This run uses the IHP SG13G2 PDK with a modified .lib file. The gates' delay, capacitance and power values were changed, so the results differ from those of the original IHP SG13G2. The other PDK files (.lef, .gds, wire RC) are unchanged.

`src/rtl/spi_byte_peripheral.sv`:
```
// SPI mode-0 MSB-first byte peripheral: oversamples SCK/CS_N/PICO in the clk_i
// domain, shifts tx_byte_i out on POCI and strobes each completed received byte.
module spi_byte_peripheral #(
  parameter int DATA_WIDTH  = 8,
  parameter int SYNC_STAGES = 2
) (
  input  logic                  clk_i,
  input  logic                  reset_i,
  input  logic                  spi_cs_ni,
  input  logic                  spi_sck_i,
  input  logic                  spi_rx_i,
  output logic                  spi_tx_o,
  input  logic [DATA_WIDTH-1:0] tx_byte_i,
  output logic [DATA_WIDTH-1:0] rx_byte_o,
  output logic                  rx_valid_o
);

  localparam int CNT_W = (DATA_WIDTH > 2) ? $clog2(DATA_WIDTH) : 1;
  localparam logic [CNT_W-1:0] LAST_BIT = CNT_W'(DATA_WIDTH - 1);

  logic [SYNC_STAGES-1:0] cs_sync;
  logic [SYNC_STAGES-1:0] sck_sync;
  logic [SYNC_STAGES-1:0] rx_sync;
  logic                   cs_q;
  logic                   sck_q;
  logic [CNT_W-1:0]       bit_cnt;
  logic [DATA_WIDTH-1:0]  rx_shift;
  logic [DATA_WIDTH-1:0]  tx_shift;

  logic cs_s, sck_s, rx_s;
  logic cs_fall, sck_rise, sck_fall;
  logic [DATA_WIDTH-1:0] rx_next;

  assign cs_s     = cs_sync[SYNC_STAGES-1];
  assign sck_s    = sck_sync[SYNC_STAGES-1];
  assign rx_s     = rx_sync[SYNC_STAGES-1];
  assign cs_fall  = cs_q & ~cs_s;
  assign sck_rise = ~sck_q & sck_s;
  assign sck_fall = sck_q & ~sck_s;
  assign rx_next  = {rx_shift[DATA_WIDTH-2:0], rx_s};

  always_ff @(posedge clk_i or posedge reset_i) begin
    if (reset_i) begin
      cs_sync    <= '1;
      sck_sync   <= '0;
      rx_sync    <= '0;
      cs_q       <= 1'b1;
      sck_q      <= 1'b0;
      bit_cnt    <= '0;
      rx_shift   <= '0;
      tx_shift   <= '0;
      rx_byte_o  <= '0;
      rx_valid_o <= 1'b0;
      spi_tx_o   <= 1'b0;
    end else begin
      cs_sync  <= {cs_sync[SYNC_STAGES-2:0], spi_cs_ni};
      sck_sync <= {sck_sync[SYNC_STAGES-2:0], spi_sck_i};
      rx_sync  <= {rx_sync[SYNC_STAGES-2:0], spi_rx_i};
      cs_q     <= cs_s;
      sck_q    <= sck_s;
      rx_valid_o <= 1'b0;

      // Deselect wins over any coincident SCK edge, discarding the partial byte.
      if (cs_s) begin
        bit_cnt  <= '0;
        rx_shift <= '0;
        spi_tx_o <= 1'b0;
      end else if (cs_fall) begin
        bit_cnt  <= '0;
        tx_shift <= tx_byte_i;
        spi_tx_o <= tx_byte_i[DATA_WIDTH-1];
      end else begin
        if (sck_rise) begin
          rx_shift <= rx_next;
          if (bit_cnt == LAST_BIT) begin
            bit_cnt    <= '0;
            rx_byte_o  <= rx_next;
            rx_valid_o <= 1'b1;
          end else begin
            bit_cnt <= bit_cnt + CNT_W'(1);
          end
        end
        if (sck_fall) begin
          // Counter at zero on a falling edge marks the start of the next byte.
          if (bit_cnt != '0) begin
            tx_shift <= {tx_shift[DATA_WIDTH-2:0], 1'b0};
            spi_tx_o <= tx_shift[DATA_WIDTH-2];
          end else begin
            tx_shift <= tx_byte_i;
            spi_tx_o <= tx_byte_i[DATA_WIDTH-1];
          end
        end
      end
    end
  end

endmodule

```
`config.mk`:
```
export PLATFORM = ihp-sg13g2
export DESIGN_NAME = spi_byte_peripheral
export DESIGN_NICKNAME = d
export VERILOG_FILES = /design/src/rtl/spi_byte_peripheral.sv
export SDC_FILE = /design/constraint.sdc
export NUM_CORES = 1
export LEC_CHECK = 0
export BUFFER_PORTS_ARGS = -buffer_cell sg13g2_buf_2
export CORE_MARGIN = 22
export CORE_UTILIZATION = 55
export CTS_CLUSTER_DIAMETER = 200
export CTS_CLUSTER_SIZE = 6
export DETAILED_ROUTE_END_ITERATION = 16
export LIB_FILES = /design/modified/sg13g2_stdcell_typ_1p20V_25C.lib
export PLACE_DENSITY = 0.8
export SYNTH_ARGS = -nofsm -noshare
export SYNTH_HDL_FRONTEND = slang
export SYNTH_SLANG_ARGS = --single-unit
```
`constraint.sdc`:
```
create_clock -name clk_i -period 0.8 [get_ports clk_i]
set_input_delay 0.12 -clock clk_i [delete_from_list [all_inputs] [get_ports clk_i]]
set_output_delay 0.12 -clock clk_i [all_outputs]
set_load 0.01 [all_outputs]
```
`ihp-sg13g2_excerpts/config.mk`:
```
# Some lines of ihp-sg13g2/config.mk
# The design's config.mk overrides what is set with ?=.
export DONT_USE_CELLS += \
sg13g2_lgcp_1 \
sg13g2_sighold \
sg13g2_slgcp_1 \
sg13g2_dfrbp_2
export CORE_MARGIN ?= 17.5
export PLACE_DENSITY ?= 0.65
export MIN_ROUTING_LAYER    ?= Metal2
export MAX_ROUTING_LAYER    ?= Metal5
```
`ihp-sg13g2_excerpts/tech.lef`:
```
# Some lines of ihp-sg13g2/lef/sg13g2_tech.lef
LAYER Metal1
  TYPE ROUTING ;
  DIRECTION HORIZONTAL ;
  PITCH 0.42 ;
  WIDTH 0.16 ;
END Metal1
LAYER Metal2
  TYPE ROUTING ;
  DIRECTION VERTICAL ;
  PITCH 0.48 ;
  WIDTH 0.20 ;
END Metal2
LAYER Metal3
  TYPE ROUTING ;
  DIRECTION HORIZONTAL ;
  PITCH 0.42 ;
  WIDTH 0.20 ;
END Metal3
LAYER Metal4
  TYPE ROUTING ;
  DIRECTION VERTICAL ;
  PITCH 0.48 ;
  WIDTH 0.20 ;
END Metal4
LAYER Metal5
  TYPE ROUTING ;
  DIRECTION HORIZONTAL ;
  PITCH 0.42 ;
  WIDTH 0.20 ;
END Metal5
# Some lines of ihp-sg13g2/lef/sg13g2_stdcell.lef
SITE CoreSite
  CLASS CORE ;
  SIZE 0.48 BY 3.78 ;
END CoreSite
```
`ihp-sg13g2_excerpts/setRC.tcl`:
```
# Some lines of ihp-sg13g2/setRC.tcl
# kohm/um and pF/um, for estimates until the routed wires are extracted.
set_layer_rc -layer Metal2 -resistance 2.53519E-03 -capacitance 1.69121E-04
set_layer_rc -layer Metal3 -resistance 1.54329E-03 -capacitance 1.82832E-04
set_layer_rc -layer Metal4 -resistance 6.31424E-04 -capacitance 1.66454E-04
set_layer_rc -layer Metal5 -resistance 6.84051E-04 -capacitance 8.57431E-05
set_wire_rc -signal -resistance 2.07259E-03 -capacitance 1.73072E-04
set_wire_rc -clock -resistance 2.48603E-03 -capacitance 1.44812E-04
```
`ihp-sg13g2_excerpts/modified/cells.lib`:
```
/* modified .lib: these are not the original PDK's values */
/* Excerpt of the modified library that the flow read. Cells: for some kinds of gate, the type with
   the most instances after synthesis of the first run. It also covers part of the worst setup path
   after synthesis of the first run. Delay tables are given for some arcs of that path, cut to the
   rows and columns near its slews and loads. Where several tables fit an arc's edges, the slowest
   sets its delay; tables that set no delay on this path are left out. Further tables are examples,
   with their first few index points only. Other cells, attributes and tables are omitted. */
/* /design/modified/sg13g2_stdcell_typ_1p20V_25C.lib (modified) */
library (sg13g2_stdcell_typ_1p20V_25C) {
  delay_model : table_lookup;
  capacitive_load_unit (1,pf);
  leakage_power_unit : "1pW";
  time_unit : "1ns";
  voltage_unit : "1V";
  nom_voltage : 1.2;
  power_lut_template (POWER_7x7ds1) {
    variable_1 : input_transition_time;
    variable_2 : total_output_net_capacitance;
  }
  lu_table_template (TIMING_DELAY_7x7ds1) {
    variable_1 : input_net_transition;
    variable_2 : total_output_net_capacitance;
  }
  power_lut_template (passive_POWER_7x1ds1) {
    variable_1 : input_transition_time;
  }
  cell (sg13g2_a21oi_2) {
    area : 14.5152;
    cell_leakage_power : 244.972;
    pin (Y) {
      direction : "output";
      function : "!((A1*A2)+B1)";
      timing () {
        related_pin : "A1";
        timing_sense : negative_unate;
        timing_type : combinational;
        cell_rise (TIMING_DELAY_7x7ds1) {
          index_1 ("0.0186, 0.0966");
          index_2 ("0.001, 0.0468, 0.078");
          values ( \
            "0.0367127, 0.153527, 0.231342", \
            "0.0578762, 0.181368, 0.259578" \
          );
        }
      }
    }
    pin (A1) {
      direction : "input";
      capacitance : 0.00575491;
    }
    pin (A2) {
      direction : "input";
      capacitance : 0.00601948;
    }
    pin (B1) {
      direction : "input";
      capacitance : 0.00558371;
    }
  }
  cell (sg13g2_and2_1) {
    area : 9.072;
    cell_leakage_power : 137.61;
    pin (X) {
      direction : "output";
      function : "(A*B)";
      internal_power () {
        related_pin : "B";
        rise_power (POWER_7x7ds1) {
          index_1 ("0.0186, 0.0966, 0.174");
          index_2 ("0.001, 0.0234, 0.039");
          values ( \
            "0.00754897, 0.00793777, 0.00794004", \
            "0.0073108, 0.00765885, 0.00775191", \
            "0.00726741, 0.00755754, 0.00759113" \
          );
        }
      }
    }
    pin (A) {
      direction : "input";
      capacitance : 0.00236458;
    }
    pin (B) {
      direction : "input";
      capacitance : 0.00235859;
    }
  }
  cell (sg13g2_and4_1) {
    area : 14.5152;
    pin (X) {
      direction : "output";
      function : "(A*B*C*D)";
      timing () {
        related_pin : "D";
        timing_sense : positive_unate;
        timing_type : combinational;
        cell_rise (TIMING_DELAY_7x7ds1) {
          index_1 ("0.0186, 0.0966, 0.174");
          index_2 ("0.001, 0.0234");
          values ( \
            "0.104752, 0.166886", \
            "0.125714, 0.188136", \
            "0.14111, 0.204317" \
          );
        }
      }
    }
    pin (A) {
      direction : "input";
      capacitance : 0.00220389;
    }
    pin (B) {
      direction : "input";
      capacitance : 0.00232108;
    }
    pin (C) {
      direction : "input";
      capacitance : 0.00231681;
    }
    pin (D) {
      direction : "input";
      capacitance : 0.00232421;
    }
  }
  cell (sg13g2_buf_8) {
    area : 23.5872;
    cell_leakage_power : 574.933;
    pin (X) {
      direction : "output";
      function : "A";
      timing () {
        related_pin : "A";
        timing_sense : positive_unate;
        timing_type : combinational;
        cell_rise (TIMING_DELAY_7x7ds1) {
          index_1 ("0.0186, 0.0966");
          index_2 ("0.001, 0.1872");
          values ( \
            "0.0402267, 0.0926719", \
            "0.0674485, 0.12074" \
          );
        }
      }
    }
    pin (A) {
      direction : "input";
      capacitance : 0.00882275;
    }
  }
  cell (sg13g2_dfrbpq_1) {
    area : 48.9888;
    cell_leakage_power : 347.151;
    pin (Q) {
      direction : "output";
      function : "IQ";
      timing () {
        related_pin : "CLK";
        timing_sense : non_unate;
        timing_type : rising_edge;
        cell_rise (TIMING_DELAY_7x7ds1) {
          index_1 ("0.0186, 0.0966");
          index_2 ("0.001, 0.0234");
          values ( \
            "0.128176, 0.181676", \
            "0.158984, 0.212956" \
          );
        }
      }
    }
    pin (CLK) {
      direction : "input";
      capacitance : 0.00288047;
      internal_power () {
        rise_power (passive_POWER_7x1ds1) {
          index_1 ("0.0186, 0.0966, 0.174");
          values ( \
            "0.00706995, 0.00682272, 0.00683962" \
          );
        }
      }
    }
    pin (D) {
      direction : "input";
      capacitance : 0.0014764;
    }
    pin (RESET_B) {
      direction : "input";
      capacitance : 0.00529013;
    }
    ff (IQ,IQN) {
      clear : "RESET_B'";
      clocked_on : "CLK";
      next_state : "D";
    }
  }
  cell (sg13g2_inv_1) {
    area : 5.4432;
    cell_leakage_power : 74.3438;
    pin (Y) {
      direction : "output";
      function : "!(A)";
      timing () {
        related_pin : "A";
        timing_sense : negative_unate;
        timing_type : combinational;
        cell_rise (TIMING_DELAY_7x7ds1) {
          index_1 ("0.0186, 0.0966, 0.174");
          index_2 ("0.001, 0.0234, 0.039");
          values ( \
            "0.0133671, 0.055183, 0.0832891", \
            "0.0258917, 0.0827964, 0.112022", \
            "0.0321485, 0.10467, 0.137304" \
          );
        }
      }
    }
    pin (A) {
      direction : "input";
      capacitance : 0.00235131;
    }
  }
  cell (sg13g2_mux2_1) {
    area : 18.144;
    cell_leakage_power : 234.022;
    pin (X) {
      direction : "output";
      function : "(!S*A0)+(S*A1)";
      timing () {
        related_pin : "S";
        timing_sense : negative_unate;
        timing_type : combinational;
        when : "(A0 * !A1)";
        cell_fall (TIMING_DELAY_7x7ds1) {
          index_1 ("0.0186, 0.0966");
          index_2 ("0.001, 0.0234");
          values ( \
            "0.117816, 0.173981", \
            "0.146193, 0.202297" \
          );
        }
      }
      internal_power () {
        related_pin : "S";
        rise_power (POWER_7x7ds1) {
          index_1 ("0.0186, 0.0966, 0.174");
          index_2 ("0.001, 0.0234, 0.039");
          values ( \
            "0.00726142, 0.0075659, 0.0075879", \
            "0.00718834, 0.00747738, 0.0075241", \
            "0.00716338, 0.00739578, 0.00744506" \
          );
        }
      }
    }
    pin (A0) {
      direction : "input";
      capacitance : 0.00247469;
    }
    pin (A1) {
      direction : "input";
      capacitance : 0.0025673;
    }
    pin (S) {
      direction : "input";
      capacitance : 0.00449478;
    }
  }
  cell (sg13g2_nand2_1) {
    area : 7.2576;
    cell_leakage_power : 49.5598;
    pin (Y) {
      direction : "output";
      function : "!(A*B)";
      timing () {
        related_pin : "A";
        timing_sense : negative_unate;
        timing_type : combinational;
        cell_rise (TIMING_DELAY_7x7ds1) {
          index_1 ("0.0186, 0.0966, 0.174");
          index_2 ("0.001, 0.0234");
          values ( \
            "0.0159026, 0.0608022", \
            "0.0305939, 0.0906591", \
            "0.0379255, 0.114316" \
          );
        }
      }
    }
    pin (A) {
      direction : "input";
      capacitance : 0.00265506;
    }
    pin (B) {
      direction : "input";
      capacitance : 0.00273987;
    }
  }
  cell (sg13g2_nor2_1) {
    area : 7.2576;
    cell_leakage_power : 79.6066;
    pin (Y) {
      direction : "output";
      function : "!(A+B)";
    }
    pin (A) {
      direction : "input";
      capacitance : 0.0022501;
    }
    pin (B) {
      direction : "input";
      capacitance : 0.0021601;
    }
  }
  cell (sg13g2_nor2b_2) {
    area : 12.7008;
    pin (Y) {
      direction : "output";
      function : "!(A+!B_N)";
      timing () {
        related_pin : "B_N";
        timing_sense : positive_unate;
        timing_type : combinational;
        cell_rise (TIMING_DELAY_7x7ds1) {
          index_1 ("0.0186, 0.0966");
          index_2 ("0.001, 0.0468");
          values ( \
            "0.0573468, 0.156207", \
            "0.0851063, 0.184053" \
          );
        }
      }
    }
    pin (A) {
      direction : "input";
      capacitance : 0.00419702;
    }
    pin (B_N) {
      direction : "input";
      capacitance : 0.00198355;
    }
  }
  cell (sg13g2_o21ai_1) {
    area : 9.072;
    cell_leakage_power : 150.702;
    pin (Y) {
      direction : "output";
      function : "!((A1+A2)*B1)";
      timing () {
        related_pin : "A1";
        timing_sense : negative_unate;
        timing_type : combinational;
        cell_rise (TIMING_DELAY_7x7ds1) {
          index_1 ("0.0186, 0.0966");
          index_2 ("0.001, 0.0234, 0.039");
          values ( \
            "0.0581521, 0.194555, 0.287956", \
            "0.082953, 0.222748, 0.316395" \
          );
        }
      }
    }
    pin (A1) {
      direction : "input";
      capacitance : 0.00333783;
    }
    pin (A2) {
      direction : "input";
      capacitance : 0.00330719;
    }
    pin (B1) {
      direction : "input";
      capacitance : 0.00317753;
    }
  }
  cell (sg13g2_xnor2_1) {
    area : 14.5152;
    cell_leakage_power : 142.18;
    pin (Y) {
      direction : "output";
      function : "!(A^B)";
      timing () {
        related_pin : "A";
        timing_sense : non_unate;
        timing_type : combinational;
        cell_rise (TIMING_DELAY_7x7ds1) {
          index_1 ("0.0186, 0.0966, 0.174");
          index_2 ("0.001, 0.0234, 0.039");
          values ( \
            "0.0495005, 0.169638, 0.251476", \
            "0.0745634, 0.198911, 0.28108", \
            "0.090133, 0.224194, 0.307073" \
          );
        }
      }
    }
    pin (A) {
      direction : "input";
      capacitance : 0.00416012;
    }
    pin (B) {
      direction : "input";
      capacitance : 0.00376535;
    }
  }
}
```
The following results are with the modified .lib, not the original.
# --- Word level (Yosys, flattened, before mapping) ---
# Index checks and enable logic that the tools add are counted.
totals:
  elab_cells: 47
  register_bits: 35
op_classes:
  n_addsub: 1
  n_mux: 18
  eq_ne: 2
  reduce_logical: 8
  bitwise_logic: 7
op_table:
  columns: ["op", "count"]
  rows:
  - ["$mux 7", 6]
  - ["$mux 3", 4]
  - ["$reduce_bool 3->1", 3]
  - ["$mux 1", 8]
  - ["$not 1->1", 4]
  - ["$reduce_and 2->1", 2]
  - ["$reduce_and 4->1", 1]
  - ["$reduce_bool 2->1", 2]
  - ["$add 3x1->3 const B", 1]
  - ["$and 1x1->1", 3]
  - ["$eq 3x3->1 const B", 1]
  - ["$ne 2x2->1 const B", 1]

# --- Logic depth before layout (Yosys ltp) ---
# Gate-level depths: netlist of the first run.
logic_depth:
  ltp_word: 5
  mapped_depth: 5
  depth_no_buf: 4

# --- Least setup slack after synthesis of the first run ---
# Ideal clock, no wire load.
synth_timing:
  path_type: "reg-to-reg"
  start: "register sck_sync[1]"
  end: "register rx_byte_o[0]"
  t_arrival_ns: 0.635
  period_less_slack_ns: 0.733
  stages_incl_launch_ff: 6
  path_slack_ns: 0.067
  t_required_ns: 0.702
  cell_sequence: "dfrbpq_1 -> nor2b_2 -> and3_1 -> and4_1 -> buf_8 -> mux2_1"
synth_between:
  elab_chain_len: 2
synth_lines:
  columns: ["element", "line", "text"]
  rows:
  - ["start, declared", "22", "logic [SYNC_STAGES-1:0] sck_sync;"]
  - ["start signal, assigned", "57", "sck_sync <= {sck_sync[SYNC_STAGES-2:0], spi_sck_i};"]
  - ["$and 1x1->1", "38", "assign sck_rise = ~sck_q & sck_s;"]
  - ["$reduce_and 4->1 (no line)", null, null]
  - ["end signal, assigned", "77", "rx_byte_o <= rx_next;"]
  - ["end, declared", "14", "output logic [DATA_WIDTH-1:0] rx_byte_o,"]
# No other way between the ends.
# A chain may end at the register's enable or synchronous reset.

# --- Worst setup path after layout of the first run ---
layout_timing:
  start: "register sck_sync[1]"
  end: "register rx_byte_o[2]"
# Same word-level chain as after synthesis.

# --- Use of the excerpt's cells after synthesis of the first run ---
synth_cells_by_type:
  columns: ["lib_cell", "count", "area_um2"]
  rows:
  - ["dfrbpq_1", 35, 1714.6]
  - ["mux2_1", 29, 526.2]
  - ["and2_1", 7, 63.5]
  - ["inv_1", 5, 27.2]
  - ["nand2_1", 4, 29.0]
  - ["nor2_1", 3, 21.8]
  - ["xnor2_1", 2, 29.0]
  - ["buf_8", 1, 23.6]
  - ["a21oi_2", 1, 14.5]
  - ["and4_1", 1, 14.5]
  - ["nor2b_2", 1, 12.7]
  - ["o21ai_1", 1, 9.1]
  - ["types not in the excerpt (8)", 8, 83.5]
  - ["all cells", 98, 2569.2]

# --- Slew, load and delay along the worst setup path after synthesis of the first run ---
# Ideal clock, no wire load.
synth_launch:
  path_type: "reg-to-reg"
  launch_clock_arrival_ns: 0.0000
synth_path_arcs:
  columns: ["lib_cell", "pins", "edges", "in_slew_ns", "output_load_pF", "arc_delay_ns"]
  rows:
  - ["dfrbpq_1", "CLK->Q", "rise->rise", 0.0000, 0.0056, 0.1317]
  - ["nor2b_2", "B_N->Y", "rise->rise", 0.0285, 0.0145, 0.0900]
  - ["and3_1", "C->X", "rise->rise", 0.0568, 0.0062, 0.1010]
  - ["and4_1", "D->X", "rise->rise", 0.0334, 0.0090, 0.1309]
  - ["buf_8", "A->X", "rise->rise", 0.0464, 0.0378, 0.0603]
  - ["mux2_1", "S->X", "rise->fall", 0.0240, 0.0015, 0.1210]
synth_path_end:
  t_arrival_ns: 0.6349
  t_required_ns: 0.7015
  path_slack_ns: 0.0666

The following results are with the modified .lib, not the original.
==> results of run 1 <==
[layout make-up]
type	count	area (µm²)	area share (%)
Clock buffer	14	127	4.27
Inverter	5	27.2	0.914
Multi-Input combinational cell	56	797	26.8
Sequential cell	35	1710	57.6
Timing Repair Buffer	33	312	10.5
[logic make-up (layout without fill, tap and decap cells)]
logic type	after synthesis	after routing
flops	35	35
mux	29	29
simple gates	22	22
buf+inv	7	52
xor+xnor	3	3
compound gates	2	2
[how the worst max path moves through the flow]
stage / start / to / slack (ns)
floorplan: sck_sync[1] / rx_byte_o[0] / 0.07
global placement: sck_sync[1] / rx_byte_o[0] / 0.06
detailed placement: sck_sync[1] / rx_byte_o[0] / 0.04
CTS: sck_sync[1] / rx_byte_o[0] / 0.03
global route: sck_sync[1] / rx_byte_o[0] / 0.002
finish: sck_sync[1] / rx_byte_o[2] / 0.03
[layer usage]
| metal | up-vias | GRT usage (%) | share of wire [%] |
|---|---|---|---|
| Metal5 | - | 0 | 0 |
| Metal4 | 0 | 0 | 0 |
| Metal3 | 0 | 7.21 | 49 |
| Metal2 | 357 | 9.81 | 51 |
| Metal1 | 446 | - | - |
[layout by cell type (no fill, tap or decap)]
cell	instances
nor2b_2	1
nand2_2	1
xnor2_1	2
nand4_1	1
buf_1	9
nor2_1	3
buf_8	2
nand2_1	4
and3_1	1
nor3_1	1
inv_1	5
dfrbpq_1	35
nand2b_1	1
xor2_1	1
a21oi_2	1
buf_2	36
and4_1	1
o21ai_1	1
mux2_1	29
nor2b_1	1
and2_1	7
[cell usage after synthesis (all sizes together)]
cell	n	area share [%]
mux2	29	20
nor2	3	0.85
and4	1	0.56
a21oi	1	0.56
xor2	1	0.56
dfrbpq	35	67
nand2	5	1.6
and2	7	2.5
nor2b	2	0.85
nand2b	1	0.35
nor3	1	0.35
inv	5	1.1
and3	1	0.49
o21ai	1	0.35
xnor2	2	1.1
nand4	1	0.42
buf	2	1.2
[registers in the layout, indices dropped and copies added, names as in the netlist]
signal / count
bit_cnt: 3
cs_q: 1
cs_sync: 2
rx_byte_o: 8
rx_shift: 7
rx_sync: 2
rx_valid_o: 1
sck_q: 1
sck_sync: 2
spi_tx_o: 1
tx_shift: 7
[stage by stage]
step                util, %  worst slack [ns]
finish                 68.0            0.0349
detailed placement     64.5            0.0401
global route           68.0           0.00178
global placement       64.5            0.0590
floorplan                 -            0.0666
CTS                    67.4            0.0316
[power by group through the flow]
stage               logic, mW  registers (mW)  clock network (mW)
finish                  0.137            1.59               0.680
global route            0.152            1.60               0.764
CTS                     0.135            1.59               0.700
detailed placement      0.135            1.61                   0
global placement        0.130            1.61                   0
floorplan              0.0905            1.60                   0
[repair_timing]
action	CTS	global route
gates resized for setup	0	0
setup buffers	0	1
endpoints found under the setup margin	0	2
endpoints found under the hold margin	0	0
==> flow_metrics.py, run 1 <==
metrics = {
    "worst_setup_path": {
        "crit_required_ns": 0.86,
        "crit_arrival_ns": 0.83,
        "r2r_end": "rx_byte_o[2]",
        "critPathSlowestCell": "dfrbpq_1",
        "worst_setup_path_start_kind": "register",
        "rrSetupSlack_ns": 0.03,
        "path_max_fanout": 8,
        "path_cells": "nor2b_2 > and3_1 > and4_1 > buf_8 > mux2_1",
        "max_stage_delay_ns": 0.15,
        "path_delay_family": "simple AND/OR/NAND/NOR gates",
        "worst-path-buf-inv": 1,
        "endpoint_kind": "register",
        "cp.depth": 5,
        "rr_worst_depth": 5,
        "crit_type": "reg2reg",
        "r2r-start": "sck_sync[1]",
    },
    "grt": {
        "grt_max_degree": 9,
        "grt.overflow.total": 0,
        "antenna_found_initial": 0,
        "grtUsageTotal_pct": 4.18,
        "grt_pass1_vias": 909,
        "grt_first_pass_wirelength_um": 5620,
    },
    "drt": {
        "metal2Wirelength_um": 1770,
        "ant_nets": 0,
        "drt-total-wl_um": 3470,
        "drc": 0,
        "wl_metal3_um": 1700,
        "vias_per_cell": 5.62,
        "first_pass_iters": 3,
        "first_iter_violations": 34,
        "vias": 803,
        "wl_per_cell_um": 24.3,
        "dr_wl_metal4_um": 0,
    },
    "yosys": {
        "yosysWarnings": 1,
        "avgSynthCellArea_um2": 26.2,
        "synthMuxAreaShare_pct": 20.5,
        "yosysSeqAreaShare_pct": 66.7,
        "yosys.area_share.simple_pct": 7.91,
        "ys_types": 20,
        "synth-seq-cells": 35,
        "synth_fp_nets": 111,
        "synth_xor_area_share_pct": 1.69,
        "netlist_instances": 98,
        "synth_compound_area_share_pct": 0.918,
        "synth_comb_area_leader": "multiplexers",
        "synth_area_um2": 2570,
    },
    "sta": {
        "finalClockSkew_ns": 0.00575,
        "fmax_ghz": 1.31,
        "whs_ns": 0.0241,
        "period_share_pct": 95.6,
        "finalSetupViolCount": 0,
        "hold_violations": 0,
        "rsz0062_at_grt": "no",
        "drv_slew": 0,
        "timing.final.crit_period_ns": 0.765,
        "setup_tns_ns": 0,
        "relSlewSlack_pct": 92.2,
        "tightest_slew_ns": 0.194,
        "drv_fanout": 0,
    },
    "cells_and_area": {
        "num_antenna_cells": 0,
        "fillerInstances": 196,
        "drive_above_1_share_pct": 28.7,
        "nets": 153,
        "syn_to_final_growth_pct": 15.9,
        "fin_cells": 143,
        "fin_area_um2": 2980,
    },
    "worst_hold_path": {
        "holdPathEnd": "rx_sync[0]",
        "hold_class": "in2reg",
        "min_from": "spi_rx_i",
        "min_path_cells": 1,
    },
    "pwr": {
        "p_leak_nw": 99.9,
        "cell_internal_pwr_mw": 1.93,
        "swShare_pct": 19.8,
        "clockPowerShare_pct": 28.3,
        "p_seq_share_pct": 66.1,
        "pwr-share-comb_pct": 5.7,
        "ir_drop_v": 0.00722,
        "finalPower_mw": 2.41,
        "powerDensity_nw_per_um2": 809,
        "netSwitchingPower_mw": 0.478,
    },
    "cts": {
        "root_buffer": "buf_2",
        "numCtsBuffers": 9,
        "clock-sinks": 35,
        "htreeDepth": 3,
        "cts-hold-fix-buffers": 0,
        "clk_pin_slew_ns": 0.04,
        "clock_latency_ns": 0.16,
        "cts_tree": "done",
        "clockBufferDepth": 2,
    },
    "placement": {
        "port-buffer-count": 22,
        "dp.cells": 128,
        "dpl_cell_area_um2": 2830,
        "hpwl_um": 2650,
        "gp_congestion": 0.516,
    },
    "die": {
        "start_util_pct": 58.7,
        "dieWidth_um": 112,
        "dieArea_um2": 12600,
        "core_um2": 4380,
        "die_y_um": 112,
        "pin_count": 23,
        "num_rows": 17,
        "taps": 0,
    },
    "status": {
        "status": "finished, final reports clean",
    },
    "run": {
        "maxCapViolCount": 0,
    },
}
Power figures use the tool's default switching activity.
==> inputs of run 2 (changes only) <==
Settings changed: CTS_BUF_LIST set to sg13g2_buf_16, SLEW_MARGIN set to 20.
The following results are with the modified .lib, not the original.
==> run 2 against run 1 <==
  * Sequential share of layout area shrank 5.0 points
  * Critical path depth shrank 1
  * Wire length grew 2.9%
  * Flip-flop and latch count is the same
  * Cell count shrank 0.70%
  * First-iteration DRC count grew 18%
  * Setup slack gained 0.017 ns
  * Sequential power is essentially flat
  * Combinational power is essentially flat
  * Worst hold slack gained 0.054 ns
  * Register-to-register slack gained 0.02 ns
  * Critical path type unchanged
  * Largest cell class unchanged
  * Largest power group is now the clock network
==> flow_metrics.py, run 2 (synthesized netlist as in run 1, its figures left out) <==
metrics = {
    "drt": {
        "wl_per_cell_um": 25.2,
        "ant_nets": 0,
        "vias_per_cell": 5.72,
        "first_iter_violations": 40,
        "drc": 0,
        "first_pass_iters": 4,
        "vias": 812,
        "drt-total-wl_um": 3580,
    },
    "placement": {
        "hpwl_um": 2650,
        "gp_congestion": 0.516,
        "dpl_cell_area_um2": 2830,
        "pre_cts_ws_ns": 0.0401,
        "dp.cells": 128,
        "port-buffer-count": 22,
    },
    "sta": {
        "drv_fanout": 0,
        "rsz0062_at_grt": "no",
        "tightest_slew_ns": 0.197,
        "finalClockSkew_ns": 0.00603,
        "finalSetupViolCount": 0,
        "drv_slew": 0,
        "period_share_pct": 93.5,
        "fmax_ghz": 1.34,
        "timing.final.crit_period_ns": 0.748,
        "fin_ws_ns": 0.0518,
        "hold_violations": 0,
        "relSlewSlack_pct": 92.1,
        "whs_ns": 0.0777,
        "setup_tns_ns": 0,
    },
    "worst_setup_path": {
        "worst-path-buf-inv": 0,
        "path_max_fanout": 8,
        "crit_top_cell": "mux2_1",
        "critPathSlowestCell": "mux2_1",
        "worst_setup_path_start_kind": "register",
        "crit_arrival_ns": 0.76,
        "path_cells": "nor3_1 > a21oi_2 > mux2_1 > mux2_1",
        "max_stage_delay_ns": 0.18,
        "crit_required_ns": 0.81,
        "path_delay_family": "multiplexers",
        "endpoint_kind": "register",
        "crit_type": "reg2reg",
    },
    "cells_and_area": {
        "syn_to_final_growth_pct": 27.0,
        "top_regs": "rx_byte_o: 8 flops, rx_shift: 7 flops, tx_shift: 7 flops",
        "nets": 152,
        "fin_cells": 142,
        "largest_reg_flops": 8,
        "fin_area_um2": 3260,
        "num_antenna_cells": 0,
        "final_common_cell": "dfrbpq_1",
        "drive_above_1_share_pct": 24.6,
        "regMostFlops": "rx_byte_o",
        "final_cell_mix": "35 x dfrbpq_1, 29 x mux2_1, 22 x buf_2",
    },
    "grt": {
        "grtUsageTotal_pct": 4.31,
        "antenna_found_initial": 0,
        "grt_pass1_vias": 917,
        "grt_max_degree": 9,
        "grt.overflow.total": 0,
        "grt_first_pass_wirelength_um": 5830,
    },
    "die": {
        "start_util_pct": 58.7,
        "dieWidth_um": 112,
        "dieArea_um2": 12600,
        "taps": 0,
        "die_y_um": 112,
        "core_um2": 4380,
        "num_rows": 17,
        "pin_count": 23,
    },
    "pwr": {
        "p_leak_nw": 90.1,
        "ir_drop_v": 0.00376,
        "clockPowerShare_pct": 53.8,
        "p_seq_share_pct": 42.6,
        "netSwitchingPower_mw": 0.692,
        "pwr-share-comb_pct": 3.6,
        "powerDensity_nw_per_um2": 1150,
        "swShare_pct": 18.4,
        "cell_internal_pwr_mw": 3.06,
    },
    "run": {
        "maxCapViolCount": 0,
    },
    "cts": {
        "cts_tree": "done",
        "cts-resized-gates": 0,
        "clock-sinks": 35,
        "numCtsBuffers": 9,
        "clock_latency_ns": 0.11,
        "cts_setup_buffers": 0,
        "root_buffer": "buf_16",
        "cts-hold-fix-buffers": 0,
        "clk_pin_slew_ns": 0.01,
        "htreeDepth": 3,
        "clockBufferDepth": 2,
    },
    "status": {
        "status": "finished, final reports clean",
    },
    "worst_hold_path": {
        "hold_class": "in2reg",
    },
}
[run 2: cell count changes in the layout (fill, tap and decap cells not counted), sizes merged]
cell  before  now
buf       47   41
inv        5   10
[run 2: through the flow]
step	total power [mW]	util, %
after floorplan	1.69	-
final	3.76	74.5
after global placement	1.74	64.5
after CTS	3.78	74.5
after detailed placement	1.74	64.5
after global routing	3.86	74.5
[run 2: power groups by stage]
stage               sequential, mW  combinational (mW)  clock, mW
floorplan                     1.60              0.0905          0
global placement              1.61               0.130          0
detailed placement            1.61               0.135          0
CTS                           1.60               0.137       2.05
global route                  1.61               0.150       2.11
finish                        1.60               0.134       2.02
[run 2: per-layer routing]
metal,vias up,track usage [%],routed length [µm]
Metal1,449,-,-
Metal2,359,10.5,1830
Metal3,4,7.18,1720
Metal4,0,0,18
Metal5,-,0,0
[run 2: layout make-up]
class	instances	area, µm²
Sequential cell	35	1710
Fill cell	175	1120
Multi-Input combinational cell	56	797
Clock buffer	9	408
Timing Repair Buffer	32	288
Clock inverter	5	27.2
Inverter	5	27.2
[run 2: worst paths after layout]
path                             from          end  slack (ns)  cells past startpoint
setup / recovery           bit_cnt[0]  tx_shift[2]        0.05                      4
hold / removal               spi_rx_i   rx_sync[0]        0.08                      1
setup reg to reg           bit_cnt[0]  tx_shift[2]        0.05                      4
hold reg to reg            rx_sync[0]   rx_sync[1]        0.15                      0
max in group asynchronous     reset_i   cs_sync[1]        0.38                      3
min in group asynchronous     reset_i   cs_sync[0]        0.23                      2
==> inputs of run 3 (changes only) <==
Settings changed: ABC_AREA set to 1.
The following results are with the modified .lib, not the original.
==> run 3 against run 2 <==
  * Wire length increased by 30%
  * First-iteration DRC count increased by 35%
  * Synthesized area increased by 5.4%
  * Via count increased by 39%
  * Sequential power about the same
  * Die area increased by 3.3%
  * Combinational power increased by 12%
  * Global-route usage increased by 1.1 points
  * Critical path type unchanged
  * Critical endpoint is now rx_byte_o[3]
  * Worst hold slack improved by 0.0015 ns
  * Largest power group unchanged
  * Clock power about the same
==> flow_metrics.py, run 3 <==
metrics = {
    "sta": {
        "fin_ws_ns": 0.0437,
        "fmax_ghz": 1.32,
        "relSlewSlack_pct": 93.2,
        "drv_fanout": 0,
        "setup_tns_ns": 0,
        "timing.final.crit_period_ns": 0.756,
        "whs_ns": 0.0792,
        "period_share_pct": 94.5,
        "finalClockSkew_ns": 0.00265,
        "finalSetupViolCount": 0,
        "hold_violations": 0,
        "drv_slew": 0,
        "rsz0062_at_grt": "no",
        "tightest_slew_ns": 0.170,
    },
    "pwr": {
        "cell_internal_pwr_mw": 3.04,
        "p_leak_nw": 102,
        "netSwitchingPower_mw": 0.735,
        "clockPowerShare_pct": 53.8,
        "p_seq_share_pct": 42.2,
        "swShare_pct": 19.4,
        "ir_drop_v": 0.0238,
        "powerDensity_nw_per_um2": 1130,
        "pwr-share-comb_pct": 4.0,
        "finalPower_mw": 3.78,
    },
    "cts": {
        "htreeDepth": 3,
        "clk_pin_slew_ns": 0.02,
        "clockBufferDepth": 2,
        "cts_setup_buffers": 0,
        "cts-hold-fix-buffers": 0,
        "root_buffer": "buf_16",
        "clock-sinks": 35,
        "cts-resized-gates": 0,
        "cts_tree": "done",
        "numCtsBuffers": 9,
        "clock_latency_ns": 0.11,
    },
    "yosys": {
        "synth_fp_nets": 173,
        "ys_types": 17,
        "synthTopCellsByArea": "dfrbpq_1 63%, nand2_1 12%, inv_1 5.6%",
        "avgSynthCellArea_um2": 16.9,
        "ys.flop_type": "dfrbpq_1",
        "synth-seq-cells": 35,
        "yosysWarnings": 1,
        "synth_area_leader_cell": "dfrbpq_1",
        "synth_area_um2": 2710,
        "netlist_top_cells_count": "46 x nand2_1, 35 x dfrbpq_1, 28 x inv_1, 16 x nand3_1, 15 x o21ai_1",
        "synth_most_common_cell": "nand2_1",
        "netlist_instances": 160,
        "yosysSeqAreaShare_pct": 63.3,
        "synth_top_area_share_pct": 63.3,
    },
    "worst_setup_path": {
        "r2r-start": "cs_sync[1]",
        "crit_end": "rx_byte_o[3]",
        "r2r_end": "rx_byte_o[3]",
        "rr_worst_depth": 5,
        "worst_setup_path_start_kind": "register",
        "path_max_fanout": 7,
        "crit_type": "reg2reg",
        "critPathLaunch": "cs_sync[1]",
        "crit_required_ns": 0.80,
        "critPathSlowestCell": "dfrbpq_1",
        "max_stage_delay_ns": 0.18,
        "endpoint_kind": "register",
        "crit_arrival_ns": 0.75,
        "path_cells": "nand2_1 > inv_1 > nand3_1 > buf_2 > o21ai_1",
        "rrSetupSlack_ns": 0.04,
    },
    "die": {
        "core_um2": 4770,
        "start_util_pct": 56.8,
        "dieArea_um2": 13000,
        "dieWidth_um": 114,
        "taps": 0,
        "num_rows": 18,
        "die_y_um": 114,
        "pin_count": 23,
    },
    "cells_and_area": {
        "num_antenna_cells": 0,
        "largest_reg_flops": 8,
        "fin_area_um2": 3360,
        "final_cell_mix": "46 x nand2_1, 35 x dfrbpq_1, 33 x inv_1",
        "nets": 214,
        "regMostFlops": "rx_byte_o",
        "fillerInstances": 220,
        "syn_to_final_growth_pct": 23.9,
        "drive_above_1_share_pct": 18.1,
        "top_regs": "rx_byte_o: 8 flops, rx_shift: 7 flops, tx_shift: 7 flops",
        "final_common_cell": "nand2_1",
    },
    "drt": {
        "drt-total-wl_um": 4650,
        "ant_nets": 0,
        "wl_per_cell_um": 22.8,
        "vias_per_cell": 5.53,
        "drc": 0,
        "vias": 1129,
        "first_iter_violations": 54,
        "first_pass_iters": 4,
    },
    "placement": {
        "port-buffer-count": 22,
        "dpl_cell_area_um2": 2920,
        "hpwl_um": 3240,
        "pre_cts_ws_ns": 0.0677,
        "gp_congestion": 0.481,
    },
    "worst_hold_path": {
        "hold_class": "in2reg",
        "min_from": "spi_rx_i",
        "min_path_cells": 1,
    },
    "grt": {
        "grt.overflow.total": 0,
        "grtUsageTotal_pct": 5.38,
        "grt_pass1_vias": 1176,
        "antenna_found_initial": 0,
        "grt_first_pass_wirelength_um": 7390,
        "grt_max_degree": 9,
    },
    "run": {
        "maxCapViolCount": 0,
    },
    "status": {
        "status": "finished, final reports clean",
    },
}
-- run 3: power groups by stage --
stage / logic [mW] / clock network [mW] / registers, mW
finish: 0.150 / 2.03 / 1.60
global route: 0.172 / 2.11 / 1.60
CTS: 0.151 / 2.06 / 1.60
detailed placement: 0.146 / 0 / 1.60
global placement: 0.138 / 0 / 1.60
floorplan: 0.0924 / 0 / 1.59
-- run 3: worst min path at each step --
stage                     slack (ns)           to
after floorplan                 0.15   rx_sync[0]
after global placement          0.15   rx_sync[1]
after detailed placement        0.15  sck_sync[1]
after CTS                       0.07   rx_sync[0]
after global routing            0.07   rx_sync[0]
final                           0.08   rx_sync[0]
-- run 3: metal layers --
| layer | wire length [µm] | GRT usage (%) |
|---|---|---|
| Metal5 | 0 | 0 |
| Metal4 | 98 | 0 |
| Metal3 | 1720 | 6.98 |
| Metal2 | 2830 | 15.7 |
-- run 3: logic make-up after synthesis --
| logic type | after synthesis | synth area share, % |
|---|---|---|
| flops | 35 | 63.3 |
| buf+inv | 32 | 8.44 |
| simple gates | 77 | 22.9 |
| compound gates | 16 | 5.36 |
-- run 3: critical path, delay by kind of cell (launching register included) --
| family | cells | cell delay (ns) |
|---|---|---|
| simple gates | 2 | 0.20 |
| flops | 1 | 0.18 |
| buf+inv | 2 | 0.17 |
| compound gates | 1 | 0.09 |
-- run 3: stage by stage --
step,util (%),cells
after CTS,70.4,204
after global routing,70.4,204
after global placement,61.3,190
after detailed placement,61.3,190
final,70.4,204
after floorplan,-,160
-- run 3: final cells by class --
cell class / count / area, µm² / area share (%)
Clock buffer: 9 / 408 / 12.2
Clock inverter: 5 / 27.2 / 0.811
Inverter: 29 / 160 / 4.76
Multi-Input combinational cell: 93 / 766 / 22.8
Sequential cell: 35 / 1710 / 51.1
Timing Repair Buffer: 33 / 281 / 8.38
